`config.mk`:
```
export PLATFORM = asap7
export DESIGN_NAME = pipe_skid_reg
export DESIGN_NICKNAME = d
export VERILOG_FILES = /design/src/rtl/pipe_pkg.sv /design/src/rtl/pipe_slot.sv /design/src/rtl/pipe_skid_reg.sv
export SDC_FILE = /design/constraint.sdc
export NUM_CORES = 1
export LEC_CHECK = 0
export ABC_AREA = 0
export BUFFER_PORTS_ARGS = -buffer_cell BUFx2_ASAP7_75t_R
export CORE_ASPECT_RATIO = 1.2
export CORE_MARGIN = 1.5
export CORE_UTILIZATION = 51
export CORNER = TC
export CTS_BUF_LIST = BUFx16f_ASAP7_75t_R
export CTS_CLUSTER_SIZE = 25
export DETAILED_ROUTE_END_ITERATION = 10
export PLACE_DENSITY = 0.87
export SYNTH_ARGS = -nofsm -noshare
export SYNTH_HDL_FRONTEND = slang
export SYNTH_HIERARCHICAL = 1
export SYNTH_MINIMUM_KEEP_SIZE = 0
export SYNTH_SLANG_ARGS = --single-unit
```
`constraint.sdc`:
```
# times in ps, capacitances in fF
create_clock -name psi_clk -period 270 [get_ports psi_clk]
set_input_delay 81 -clock psi_clk [delete_from_list [all_inputs] [get_ports psi_clk]]
set_output_delay 81 -clock psi_clk [all_outputs]
set_load 10 [all_outputs]
```
`src/rtl/pipe_pkg.sv`:
```
// Shared pipeline definitions: writeback codes, EXE/MEM payload field layout
// and memory read/write encodings.
package pipe_pkg;

  localparam int WREG_W = 4;
  localparam logic [WREG_W-1:0] REG_INVALID = 4'hF;

  // EXE/MEM payload layout, LSB first: rwe | wmem_data | mem_addr | data | pc | instr
  localparam int RWE_W        = 2;
  localparam int WMEM_DATA_W  = 16;
  localparam int MEM_ADDR_W   = 16;
  localparam int DATA_W       = 16;
  localparam int PC_W         = 16;
  localparam int INSTR_W      = 16;

  localparam int RWE_OFF       = 0;
  localparam int WMEM_DATA_OFF = RWE_OFF + RWE_W;
  localparam int MEM_ADDR_OFF  = WMEM_DATA_OFF + WMEM_DATA_W;
  localparam int DATA_OFF      = MEM_ADDR_OFF + MEM_ADDR_W;
  localparam int PC_OFF        = DATA_OFF + DATA_W;
  localparam int INSTR_OFF     = PC_OFF + PC_W;

  localparam int EXE_MEM_PAYLOAD_W = INSTR_OFF + INSTR_W;

  typedef enum logic [RWE_W-1:0] {
    RWE_NONE  = 2'b00,
    RWE_READ  = 2'b01,
    RWE_WRITE = 2'b10
  } rwe_e;

endpackage

```
`src/rtl/pipe_slot.sv`:
```
// One pipeline entry register. An empty slot reads as a zero payload with the
// "no writeback" register code, so downstream stages see a harmless bubble.
module pipe_slot
  import pipe_pkg::*;
#(
  parameter int                W           = pipe_pkg::EXE_MEM_PAYLOAD_W,
  parameter int                SLOT_WREG_W = pipe_pkg::WREG_W,
  parameter logic [SLOT_WREG_W-1:0] SLOT_REG_INVALID = pipe_pkg::REG_INVALID
) (
  input  logic                   clk_i,
  input  logic                   rst_i,
  input  logic                   clear_i,
  input  logic                   load_i,
  input  logic [W-1:0]           payload_i,
  input  logic [SLOT_WREG_W-1:0] wreg_i,
  output logic                   valid_o,
  output logic [W-1:0]           payload_o,
  output logic [SLOT_WREG_W-1:0] wreg_o
);

  logic                   valid_q;
  logic [W-1:0]           payload_q;
  logic [SLOT_WREG_W-1:0] wreg_q;

  // Clear wins over load so a flush can never be overridden by a same-cycle write.
  always_ff @(posedge clk_i) begin
    if (rst_i || clear_i) begin
      valid_q   <= 1'b0;
      payload_q <= '0;
      wreg_q    <= SLOT_REG_INVALID;
    end else if (load_i) begin
      valid_q   <= 1'b1;
      payload_q <= payload_i;
      wreg_q    <= wreg_i;
    end
  end

  assign valid_o   = valid_q;
  assign payload_o = payload_q;
  assign wreg_o    = wreg_q;

endmodule

```
`src/rtl/pipe_skid_reg.sv`:
```
// Two-entry skid buffer for a pipeline stage register: full throughput with a
// fully registered upstream ready.
module pipe_skid_reg #(
  parameter int                   PAYLOAD_W   = pipe_pkg::EXE_MEM_PAYLOAD_W,
  parameter int                   WREG_W      = pipe_pkg::WREG_W,
  parameter logic [WREG_W-1:0]    REG_INVALID = pipe_pkg::REG_INVALID
) (
  input  logic                 psi_clk,
  input  logic                 psi_rst,
  input  logic                 psi_flush,
  input  logic                 psi_valid,
  output logic                 psi_ready,
  input  logic [PAYLOAD_W-1:0] psi_payload,
  input  logic [WREG_W-1:0]    psi_wreg_addr,
  output logic                 pso_valid,
  input  logic                 pso_ready,
  output logic [PAYLOAD_W-1:0] pso_payload,
  output logic [WREG_W-1:0]    pso_wreg_addr,
  output logic [1:0]           pso_count
);

  import pipe_pkg::*;

  logic                 mValid, sValid;
  logic [PAYLOAD_W-1:0] sPayload, mDin;
  logic [WREG_W-1:0]    sWreg, mWreg;
  logic                 inXfer, outXfer;
  logic                 mLoad, mClear, sLoad, sClear;
  logic                 mNext, sNext;
  logic [1:0]           count_d, count_q;

  // S is only ever occupied while M is, so !sValid is exactly "room for one more".
  assign inXfer  = psi_valid && !sValid;
  assign outXfer = mValid && pso_ready;

  assign mLoad  = !psi_flush && ((!mValid && inXfer) || (outXfer && (sValid || inXfer)));
  assign mClear = psi_flush || (outXfer && !sValid && !inXfer);
  assign sLoad  = !psi_flush && inXfer && mValid && !outXfer;
  assign sClear = psi_flush || (outXfer && sValid);

  assign mDin   = sValid ? sPayload : psi_payload;
  assign mWreg  = sValid ? sWreg : psi_wreg_addr;

  assign mNext   = !mClear && (mLoad || mValid);
  assign sNext   = !sClear && (sLoad || sValid);
  assign count_d = {1'b0, mNext} + {1'b0, sNext};

  pipe_slot #(
    .W(PAYLOAD_W), .SLOT_WREG_W(WREG_W), .SLOT_REG_INVALID(REG_INVALID)
  ) uMain (
    .clk_i(psi_clk), .rst_i(psi_rst), .clear_i(mClear), .load_i(mLoad),
    .payload_i(mDin), .wreg_i(mWreg),
    .valid_o(mValid), .payload_o(pso_payload), .wreg_o(pso_wreg_addr)
  );

  pipe_slot #(
    .W(PAYLOAD_W), .SLOT_WREG_W(WREG_W), .SLOT_REG_INVALID(REG_INVALID)
  ) uSkid (
    .clk_i(psi_clk), .rst_i(psi_rst), .clear_i(sClear), .load_i(sLoad),
    .payload_i(psi_payload), .wreg_i(psi_wreg_addr),
    .valid_o(sValid), .payload_o(sPayload), .wreg_o(sWreg)
  );

  always_ff @(posedge psi_clk) begin
    if (psi_rst) count_q <= 2'd0;
    else         count_q <= count_d;
  end

  assign psi_ready = !sValid;
  assign pso_valid = mValid;
  assign pso_count = count_q;

endmodule

```
After elaboration in Yosys (flattened, before gate mapping)
Cells that the tools add are included.
{"block": "word_totals", "word_cells": 38, "latch_bits": 0, "in_bits": 91, "mem_count": 0, "output_inout_bits": 90, "regBits": 176, "mem_bits_ro": 0, "mem_bits_rw": 0}
{"block": "op_classes", "n_addsub": 1, "n_shift": 0, "magnitude_cmp": 0, "muxes": 2, "n_eq_ne": 0, "mul": 0, "n_bitwise": 0, "n_div": 0, "n_reduce_logical": 28}
{"operator": "$mux 82", "n": 1}
{"operator": "$logic_and 1x1->1", "n": 13}
{"operator": "$logic_or 1x1->1", "n": 8}
{"operator": "$logic_not 1->1", "n": 7}
{"operator": "$mux 4", "n": 1}
{"operator": "$add 1x1->2", "n": 1}

Logic depth before layout (Yosys ltp)
Gate-level depths: netlist of the first run.
{"block": "depth", "depth_word": 9, "ltp_mapped": 10}

Hierarchy
The synthesis of the first run kept the hierarchy.
{"mod": "pipe_slot", "cells_each": 381, "instances": 2, "area_per_inst_um2": 50.899}
{"mod": "pipe_skid_reg", "cells_each": 210, "instances": 1, "area_per_inst_um2": 19.071}

Worst setup path before layout of the first run
OpenSTA, ideal clock, no wires.
{"block": "synth_path", "kind": "register to register", "from": "register uMain.valid_q (netlist: uMain/valid_o)", "to": "register uMain.payload_q[70] (netlist: uMain/payload_o[70])", "path_stages_with_launch": 8, "required_ps": 249.9, "arrival_time_ps": 275.2, "slack_ps": -25.3, "path_buffers": 2, "cell_sequence": "DFFHQNx1 INVx1 AOI21x1 OA211x2 INVx6 BUFx12f BUFx6f OA211x2"}
{"element": "from (decl)", "line_no": "pipe_slot.sv:21", "text": "logic valid_q;"}
{"element": "from (signal assigned)", "line_no": "pipe_slot.sv:28", "text": "valid_q <= 1'b0;"}
{"element": "from (signal assigned)", "line_no": "pipe_slot.sv:32", "text": "valid_q <= 1'b1;"}
{"element": "$logic_not 1->1 or $logic_and 1x1->1 (tied branches)", "line_no": "pipe_skid_reg.sv:36, pipe_skid_reg.sv:34"}
{"element": "$logic_and 1x1->1", "line_no": "pipe_skid_reg.sv:36", "text": "assign mLoad = !psi_flush && ((!mValid && inXfer) || (outXfer && (sValid || inXfer)));"}
{"element": "$logic_or 1x1->1 (*)", "line_no": "pipe_skid_reg.sv:36"}
{"element": "$logic_and 1x1->1 (*)", "line_no": "pipe_skid_reg.sv:36"}
{"element": "net mLoad", "line_no": "pipe_skid_reg.sv:28", "text": "logic mLoad, mClear, sLoad, sClear;"}
{"element": "to (signal assigned)", "line_no": "pipe_slot.sv:33", "text": "payload_q <= payload_i;"}
{"element": "to (decl)", "line_no": "pipe_slot.sv:22", "text": "logic [W-1:0] payload_q;"}
The timed path passes the listed nets; every way through them passes the cells marked *.
A chain may end at the register's enable or synchronous reset.

Final worst setup path of the first run
{"block": "layout_path", "from": "register uSkid.valid_q (netlist: uSkid/valid_o)", "to": "register uMain.payload_q[54] (netlist: uMain/payload_o[54])"}
{"block": "layout_via", "elab_chain_len": 6}
{"element": "from (decl)", "line_no": "pipe_slot.sv:21"}
{"element": "from (signal assigned)", "line_no": "pipe_slot.sv:28"}
{"element": "from (signal assigned)", "line_no": "pipe_slot.sv:32"}
{"element": "$logic_not 1->1", "line_no": "pipe_skid_reg.sv:33", "text": "assign inXfer = psi_valid && !sValid;"}
{"element": "$logic_and 1x1->1", "line_no": "pipe_skid_reg.sv:33"}
{"element": "$logic_or 1x1->1", "line_no": "pipe_skid_reg.sv:36"}
{"element": "$logic_and 1x1->1", "line_no": "pipe_skid_reg.sv:36"}
{"element": "$logic_or 1x1->1 (*)", "line_no": "pipe_skid_reg.sv:36"}
{"element": "$logic_and 1x1->1 (*)", "line_no": "pipe_skid_reg.sv:36"}
{"element": "net mLoad", "line_no": "pipe_skid_reg.sv:28"}
Marks and branches as above.

==> results of run 1 <==
-- state kept, by name, summed over array words and instances (netlist names) --
signal,count
uMain/valid_o,1
uSkid/payload_o,82
uMain/wreg_o,4
uMain/payload_o,82
pso_count,2
uSkid/valid_o,1
uSkid/wreg_o,4
-- area by class of cell --
class | count | area, µm² | area share (%)
multi-input cells | 542 | 53.9 | 37.4
clock inverters | 13 | 1.60 | 1.11
clock buffers | 19 | 6.09 | 4.23
well taps | 124 | 3.62 | 2.51
inverters | 181 | 8.14 | 5.65
repair buffers | 220 | 19.3 | 13.4
flip-flops and latches | 176 | 51.3 | 35.6
-- stage by stage --
stage | power [mW] | area [µm²] | std cells | util [%] | hold WS [ps]
after floorplan | 0.978 | 121 | 972 | - | 65.3
after global placement | 1.02 | 134 | 1235 | 56.9 | 66.5
after detailed placement | 1.03 | 134 | 1235 | 56.9 | 67.3
after CTS | 1.86 | 141 | 1267 | 60.1 | 50.3
after global routing | 1.90 | 144 | 1275 | 61.3 | 50.5
final | 1.87 | 144 | 1275 | 61.3 | 52.1
-- final timing paths --
kind	endpoint	slack [ps]	depth (start not counted)
worst max-delay path	uMain/payload_o[54]	-2	8
worst min-delay path	uSkid/payload_o[65]	52	2
worst max register to register	uMain/payload_o[54]	-2	8
worst min register to register	uSkid/wreg_o[3]	67	2
-- repair_timing --
action,CTS,global route
setup buffers,0,5
gates resized for setup,1,24
cloned,0,3
endpoints found under the setup margin,1,65
pin swaps,0,24
-- per-layer routing --
layer	wire length (µm)	share of wire (%)	track usage, %
M2	862	37	17.0
M3	1180	50	17.1
M4	185	7.8	2.81
M5	134	5.7	3.49
M6	0	0	0
M7	0	0	0
-- kinds of logic after synthesis --
group           Yosys count
flops                   176
compound gates          265
buf+inv                 254
simple gates            277
-- power by group through the flow --
stage | Combinational (mW) | Clock, mW | Sequential (mW)
3_3_place_gp | 0.195 | 0 | 0.829
6_report | 0.207 | 0.854 | 0.808
5_1_grt | 0.215 | 0.882 | 0.808
3_5_place_dp | 0.196 | 0 | 0.829
4_1_cts | 0.197 | 0.859 | 0.808
2_1_floorplan | 0.151 | 0 | 0.827
-- cells in the final DEF (no fill, tap or decap), drive strengths merged, types with 2 or more instances in the layout --
cell	Yosys	routed
AO21	96	96
DFFHQN	176	176
OA211	165	165
OR2	11	11
BUF	73	239
AND2	87	87
OA21	3	3
NAND2	172	172
NOR2	4	4
CKINVDC	0	2
INV	181	192
==> results.sh, run 1 <==
export IMPL_setup_viol=10
export IMPL_crit_fanout=20
export IMPL_path_delay_family="compound AO/OA/AOI/OAI gates"
export IMPL_port_buffers=180
export IMPL_synth_compound_area_share_pct=23.3
export IMPL_pwr_share_comb_pct=11.1
export IMPL_p_int_mw=1.39
export IMPL_required_ps=322
export IMPL_relSlewSlack_pct=63.8
export IMPL_ys_seq_area_share_pct=42.5
export IMPL_worst_pin_slew_ps=116
export IMPL_setup_tns_ps=-7.94
export IMPL_fill_cells=1097
export IMPL_yosys_top_cells_count="178 x INVx1, 176 x DFFHQNx1, 172 x NAND2x1"
export IMPL_cts_hold_buf=0
export IMPL_path_clk_slew_ps=14
export IMPL_crit_path_start_kind="flip-flop"
export IMPL_clkSinkCount=176
export IMPL_synth_distinct_cells=22
export IMPL_start_util_pct=51.4
export IMPL_synth_xor_area_share_pct=0
export IMPL_slew_violations=0
export IMPL_coreArea_um2=235
export IMPL_end_kind="flip-flop"
export IMPL_synth_area_um2=121
export IMPL_slowest_delay_ps=53
export IMPL_track_usage_pct=8.28
export IMPL_p_clk_share_pct=45.7
export IMPL_drc=0
export IMPL_fin_crit_ps=272
export IMPL_crit_buf_inv=3
export IMPL_synth_top_cell_area_share_pct=42.5
export IMPL_critical_path_class="reg -> reg"
export IMPL_postRouteAntennaNets=0
export IMPL_worstHoldStart="psi_payload[65]"
export IMPL_drive_gt1_share_pct=48.2
export IMPL_grt_first_pass_wirelength_mm=3.68
export IMPL_status="finished, violations left"
export IMPL_drt_total_wl_mm=2.36
export IMPL_grt_pass1_vias=7941
export IMPL_yosysWarningCount=34
export IMPL_synth_nets=1063
export IMPL_tritoncts="done"
export IMPL_timing_final_crit_share_pct=101
export IMPL_r2r_start="uSkid/valid_o"
export IMPL_cpMostUsedCell="OA211x2"
export IMPL_crit_slowest_cell="DFFHQNx1"
export IMPL_worst_slack_ps=-2.42
export IMPL_grt_max_degree=72
export IMPL_n_antenna_cell=0
export IMPL_pin_count=181
export IMPL_leakage_nw=148
export IMPL_yosys_area_share_simple_pct=20.2
export IMPL_rsz0062_at_grt="true"
export IMPL_synth_most_common_cell="INVx1"
export IMPL_num_rows=62
export IMPL_async_flop_share_pct=0
export IMPL_switching_share_pct=25.7
export IMPL_avgSynthCellArea_um2=0.124
export IMPL_maxCapViolCount=0
export IMPL_gp_congestion=0.542
export IMPL_numCtsBuffers=17
export IMPL_p_switching_mw=0.480
export IMPL_synth_cells=972
export IMPL_clock_path_buffers=2
export IMPL_critPathArrivalTime_ps=324
export IMPL_die_area_um2=339
export IMPL_vias=8410
export IMPL_cts_root_buf="BUFx16f"
export IMPL_htreeDepth=4
export IMPL_routedWlPerCell_um=1.85
export IMPL_fmax_mhz=3670
export IMPL_clock_latency_ps=61
export IMPL_clock_skew_ps=6.10
export IMPL_die_x_um=17.1
export IMPL_hpwl_mm=1.67
export IMPL_die_h_um=19.9
export IMPL_pwr_share_seq_pct=43.2
export IMPL_synthFlopType="DFFHQNx1"
export IMPL_power_density_mw_per_mm2=13000
export IMPL_cp_cell_sequence="INVx2 -> NOR2x2 -> AOI21x1 -> OA211x2 -> INVx6 -> BUFx24 -> NAND2x2 -> OA211x2"
export IMPL_hold_class="in -> reg"
export IMPL_drtIter0Drc=160
export IMPL_yosys_register_bits=176
export IMPL_overflow=0
export IMPL_first_pass_iters=4
export IMPL_violations="setup timing"
export IMPL_yosysTopAreaCell="DFFHQNx1"
export IMPL_cp_startpoint="uSkid/valid_o"
export IMPL_synth_comb_area_leader="compound AO/OA/AOI/OAI gates"
export IMPL_viasPerCell=6.60
export IMPL_final_hold_violation_count=0
export IMPL_dp_slack_ps=-24.8
export IMPL_synth_fa_ha_area_share_pct=0
export IMPL_ys_top_cells_by_area="DFFHQNx1 42%, OA211x2 16%, NAND2x1 12%"
export IMPL_final_nets=1229
export IMPL_layout_area_overhead_vs_synth_pct=19.2
export IMPL_peakVddDrop_mv=6.02
(Power assumes the default switching activity.)
==> inputs of run 2 (changes only) <==
--- a/config.mk
+++ b/config.mk
@@ -9,12 +9,12 @@
 export BUFFER_PORTS_ARGS = -buffer_cell BUFx2_ASAP7_75t_R
 export CORE_ASPECT_RATIO = 1.2
 export CORE_MARGIN = 1.5
-export CORE_UTILIZATION = 51
+export CORE_UTILIZATION = 61
 export CORNER = TC
 export CTS_BUF_LIST = BUFx16f_ASAP7_75t_R
 export CTS_CLUSTER_SIZE = 25
 export DETAILED_ROUTE_END_ITERATION = 10
-export PLACE_DENSITY = 0.87
+export PLACE_DENSITY = 0.95
 export SYNTH_ARGS = -nofsm -noshare
 export SYNTH_HDL_FRONTEND = slang
 export SYNTH_HIERARCHICAL = 1
==> constraint.sdc (replaced) <==
# times in ps, capacitances in fF
create_clock -name psi_clk -period 315 [get_ports psi_clk]
set_input_delay 94.5 -clock psi_clk [delete_from_list [all_inputs] [get_ports psi_clk]]
set_output_delay 94.5 -clock psi_clk [all_outputs]
set_load 10 [all_outputs]
==> run 2 against run 1 <==
Effect of this change:
- the flow now finishes without violations
- core utilization increased by 11 points
- sequential cell count unchanged
- via count decreased by 0.62%
- register-to-register slack improved by 38 ps
- clock skew increased by 2.6 ps
- wire length decreased by 0.59%
- power decreased by 18%
- cell area decreased by 3.4%
==> results.sh, run 2 (synthesis results as in run 1) <==
export IMPL_relSlewSlack_pct=67.9
export IMPL_clock_path_buffers=2
export IMPL_track_usage_pct=9.64
export IMPL_postCtsSetupBuffers=0
export IMPL_status="finished, final reports clean"
export IMPL_routedWlPerCell_um=1.87
export IMPL_die_area_um2=292
export IMPL_seq_area_um2=51.3
export IMPL_crit_fanout=6
export IMPL_end_kind="output port"
export IMPL_die_h_um=18.4
export IMPL_layout_area_overhead_vs_synth_pct=15.1
export IMPL_fmax_mhz=3470
export IMPL_peakVddDrop_mv=4.23
export IMPL_path_clk_slew_ps=14
export IMPL_pin_count=181
export IMPL_vias=8358
export IMPL_cts_resized=0
export IMPL_leakage_nw=140
export IMPL_m2Wirelength_um=816
export IMPL_cts_root_buf="BUFx16f"
export IMPL_first_pass_iters=4
export IMPL_dp_slack_ps=3.26
export IMPL_crit_path_start_kind="flip-flop"
export IMPL_worst_slack_ps=26.5
export IMPL_numCtsBuffers=17
export IMPL_grt_first_pass_wirelength_mm=3.68
export IMPL_multi_input_area_um2=52.7
export IMPL_hold_class="in -> reg"
export IMPL_drt_total_wl_mm=2.34
export IMPL_dr_wl_m3_mm=1.17
export IMPL_grt_max_degree=41
export IMPL_crit_slowest_cell="DFFHQNx1"
export IMPL_power_density_mw_per_mm2=11000
export IMPL_gp_congestion=0.568
export IMPL_slowest_delay_ps=52
export IMPL_drive_gt1_share_pct=45.9
export IMPL_clock_skew_ps=8.70
export IMPL_worst_pin_slew_ps=103
export IMPL_drtIter0Drc=171
export IMPL_timing_final_crit_share_pct=91.6
export IMPL_tritoncts="done"
export IMPL_slew_violations=0
export IMPL_start_util_pct=62.5
export IMPL_rsz0062_at_grt="false"
export IMPL_fin_util_pct=71.9
export IMPL_critPathArrivalTime_ps=194
export IMPL_required_ps=221
export IMPL_clock_latency_ps=59
export IMPL_wl_m4_um=202
export IMPL_overflow=0
export IMPL_port_buffers=180
export IMPL_fin_crit_ps=288
export IMPL_hpwl_mm=1.73
export IMPL_coreArea_um2=194
export IMPL_n_antenna_cell=0
export IMPL_final_hold_violation_count=0
export IMPL_final_cell_mix="180 x INVx1, 180 x BUFx2, 176 x DFFHQNx1"
export IMPL_setup_tns_ps=0
export IMPL_clkSinkCount=176
export IMPL_num_rows=56
export IMPL_viasPerCell=6.65
export IMPL_holdWs_ps=59.3
export IMPL_finalPower_mw=1.54
export IMPL_maxCapViolCount=0
export IMPL_cp_cell_sequence="INVx2 -> INVx4 -> BUFx2"
export IMPL_cts_hold_buf=0
export IMPL_critical_path_class="reg -> out"
export IMPL_setup_viol=0
export IMPL_postRouteAntennaNets=0
export IMPL_drc=0
export IMPL_final_nets=1222
export IMPL_fill_cells=941
export IMPL_grt_pass1_vias=7743
export IMPL_htreeDepth=4
export IMPL_die_x_um=15.8
run 2: cell types whose count changed in the layout (fill, tap and decap cells not counted), sizes merged:
cell and change:
BUF -8, CKINVDC -2, INV +3
run 2: worst paths after layout:
kind | start | end | slack [ps] | cells past startpoint
worst min register to register | uSkid/wreg_o[1] | uSkid/wreg_o[1] | 67 | 2
worst max register to register | uSkid/valid_o | uMain/payload_o[46] | 36 | 8
worst min-delay path | psi_payload[24] | uSkid/payload_o[24] | 59 | 2
worst max-delay path | uSkid/valid_o | psi_ready | 27 | 3
run 2: layout make-up:
cell class	count	share of cell area, %
inverters	181	5.84
well taps	112	2.35
repair buffers	213	12.3
multi-input cells	542	37.9
flip-flops and latches	176	36.9
clock buffers	18	4.15
clock inverters	14	0.660
run 2: report_power, final:
group	internal (mW)	total [mW]	leakage (nW)	switching, mW
Sequential	0.684	0.692	38.7	0.00874
Clock	0.403	0.677	10.1	0.273
Combinational	0.0674	0.167	91.2	0.0995
run 2: critical path: cells and delay by family, from the launching register on:
family | cells | cell delay [ps]
buffers and inverters | 3 | 80
flip-flops | 1 | 52
run 2: metrics by stage:
stage,instance area [µm²],std cells
2_1_floorplan,121,972
3_5_place_dp,132,1224
5_1_grt,139,1256
3_3_place_gp,132,1224
4_1_cts,139,1256
6_report,139,1256
run 2: layer usage:
layer  vias up  part of all wire [%]  track usage [%]
M4         144                   8.6             3.27
M3         472                    50             19.9
M2        4315                    35             19.5
M6           0                     0                0
M1        3427                     -                -
M5           0                   6.7             4.39
M7           -                     0                0
==> inputs of run 3 (changes only) <==
--- a/config.mk
+++ b/config.mk
@@ -7,7 +7,7 @@
 export LEC_CHECK = 0
 export ABC_AREA = 0
 export BUFFER_PORTS_ARGS = -buffer_cell BUFx2_ASAP7_75t_R
-export CORE_ASPECT_RATIO = 1.2
+export CORE_ASPECT_RATIO = 1.4
 export CORE_MARGIN = 1.5
 export CORE_UTILIZATION = 61
 export CORNER = TC
==> run 3 against run 2 <==
Effect of this change:
- sequential power about the same
- power rose by 0.93%
- global-route usage decreased by 0.25 points
- clock skew shrank 0.51 ps
- critical endpoint is now uMain/wreg_o[1]
==> results.sh, run 3 (synthesis results as in run 1) <==
export IMPL_fmax_mhz=3380
export IMPL_timing_final_crit_share_pct=93.8
export IMPL_layout_area_overhead_vs_synth_pct=15.4
export IMPL_port_buffers=180
export IMPL_final_common_cell="BUFx2"
export IMPL_hpwl_mm=1.67
export IMPL_end_kind="flip-flop"
export IMPL_worst_pin_slew_ps=207
export IMPL_power_density_mw_per_mm2=11100
export IMPL_seq_area_um2=51.3
export IMPL_final_nets=1221
export IMPL_drc=0
export IMPL_coreArea_um2=196
export IMPL_setup_tns_ps=0
export IMPL_fin_crit_ps=296
export IMPL_clkSinkCount=176
export IMPL_pin_count=181
export IMPL_fin_util_pct=71.3
export IMPL_critical_path_class="reg -> reg"
export IMPL_die_area_um2=293
export IMPL_drtIter0Drc=237
export IMPL_clock_path_buffers=2
export IMPL_fill_cells=956
export IMPL_grt_max_degree=88
export IMPL_viasPerCell=6.46
export IMPL_postRouteAntennaNets=0
export IMPL_htreeDepth=4
export IMPL_path_clk_slew_ps=16
export IMPL_gp_congestion=0.561
export IMPL_clock_latency_ps=61
export IMPL_rsz0062_at_grt="false"
export IMPL_maxCapViolCount=0
export IMPL_crit_buf_inv=2
export IMPL_vias=8160
export IMPL_status="finished, final reports clean"
export IMPL_cp_cell_sequence="INVx2 -> BUFx3 -> AND2x2 -> AO21x1 -> OR2x2 -> AO21x1"
export IMPL_slowest_delay_ps=75
export IMPL_n_antenna_cell=0
export IMPL_leakage_nw=140
export IMPL_drt_total_wl_mm=2.29
export IMPL_numCtsBuffers=17
export IMPL_cts_hold_buf=0
export IMPL_postCtsSetupBuffers=0
export IMPL_drive_gt1_share_pct=46.1
export IMPL_required_ps=366
export IMPL_grt_first_pass_wirelength_mm=3.64
export IMPL_cts_resized=0
export IMPL_relSlewSlack_pct=35.3
export IMPL_num_rows=61
export IMPL_crit_fanout=87
export IMPL_overflow=0
export IMPL_die_x_um=14.9
export IMPL_tritoncts="done"
export IMPL_start_util_pct=61.8
export IMPL_setup_viol=0
export IMPL_crit_path_start_kind="flip-flop"
export IMPL_cts_root_buf="BUFx16f"
export IMPL_path_delay_family="buffers and inverters"
export IMPL_multi_input_area_um2=52.7
export IMPL_first_pass_iters=6
export IMPL_die_h_um=19.7
export IMPL_crit_slowest_cell="BUFx3"
export IMPL_grt_pass1_vias=7833
export IMPL_final_hold_violation_count=0
export IMPL_peakVddDrop_mv=5.23
export IMPL_critPathArrivalTime_ps=346
export IMPL_routedWlPerCell_um=1.81
export IMPL_cpMostUsedCell="AO21x1"
export IMPL_track_usage_pct=9.40
export IMPL_rrSetupSlack_ps=19
export IMPL_hold_class="in -> reg"
export IMPL_clock_skew_ps=8.20
export IMPL_final_cell_mix="180 x BUFx2, 177 x INVx1, 176 x DFFHQNx1"
export IMPL_slew_violations=0
## run 3: cell count changes in the layout (fill, tap and decap cells not counted), sizes merged
| cell | previous run | this run |
|---|---|---|
| INV | 195 | 194 |
| BUF | 231 | 230 |
## run 3: power by group
part	internal, mW	leakage (nW)	switching (mW)
registers	0.684	38.7	0.00871
logic	0.0677	91.1	0.0994
clock network	0.408	10.4	0.283
## run 3: per-layer routing
metal | track usage [%] | wire length [µm]
M6 | 0 | 0
M4 | 4.00 | 204
M3 | 19.6 | 1140
M5 | 3.79 | 129
M7 | 0 | 0
M2 | 18.5 | 817
## run 3: worst paths after layout
check	from	to	cells after the start
setup reg to reg	uSkid/valid_o	uMain/wreg_o[1]	6
hold / removal	psi_payload[58]	uSkid/payload_o[58]	2
hold reg to reg	uSkid/wreg_o[1]	uSkid/wreg_o[1]	2
setup / recovery	uSkid/valid_o	uMain/wreg_o[1]	6
## run 3: per-stage QoR
stage | cells | power (mW) | hold WS (ps) | setup WS [ps] | cell area (µm²)
CTS | 1264 | 1.55 | 61.3 | 25.5 | 140
finish | 1264 | 1.55 | 65.1 | 19.5 | 140
global placement | 1233 | 0.875 | 66.6 | 5.04 | 133
detailed placement | 1233 | 0.877 | 67.3 | 0.205 | 133
floorplan | 972 | 0.838 | 65.3 | 19.7 | 121
global route | 1264 | 1.58 | 62.2 | 11.1 | 140
## run 3: cell type report
cell class	instances	share of cell area (%)
timing repair buffer	212	12.2
multi-input combinational	542	37.7
clock inverter	13	0.763
tap	122	2.55
clock buffer	18	4.14
inverter	181	5.82
sequential	176	36.8
## run 3: worst reg2reg max path, stage by stage (launching register included)
cell and delay (ps):
DFFHQNx1 53, INVx2 20, BUFx3 75, AND2x2 71, AO21x1 22, OR2x2 23, AO21x1 21
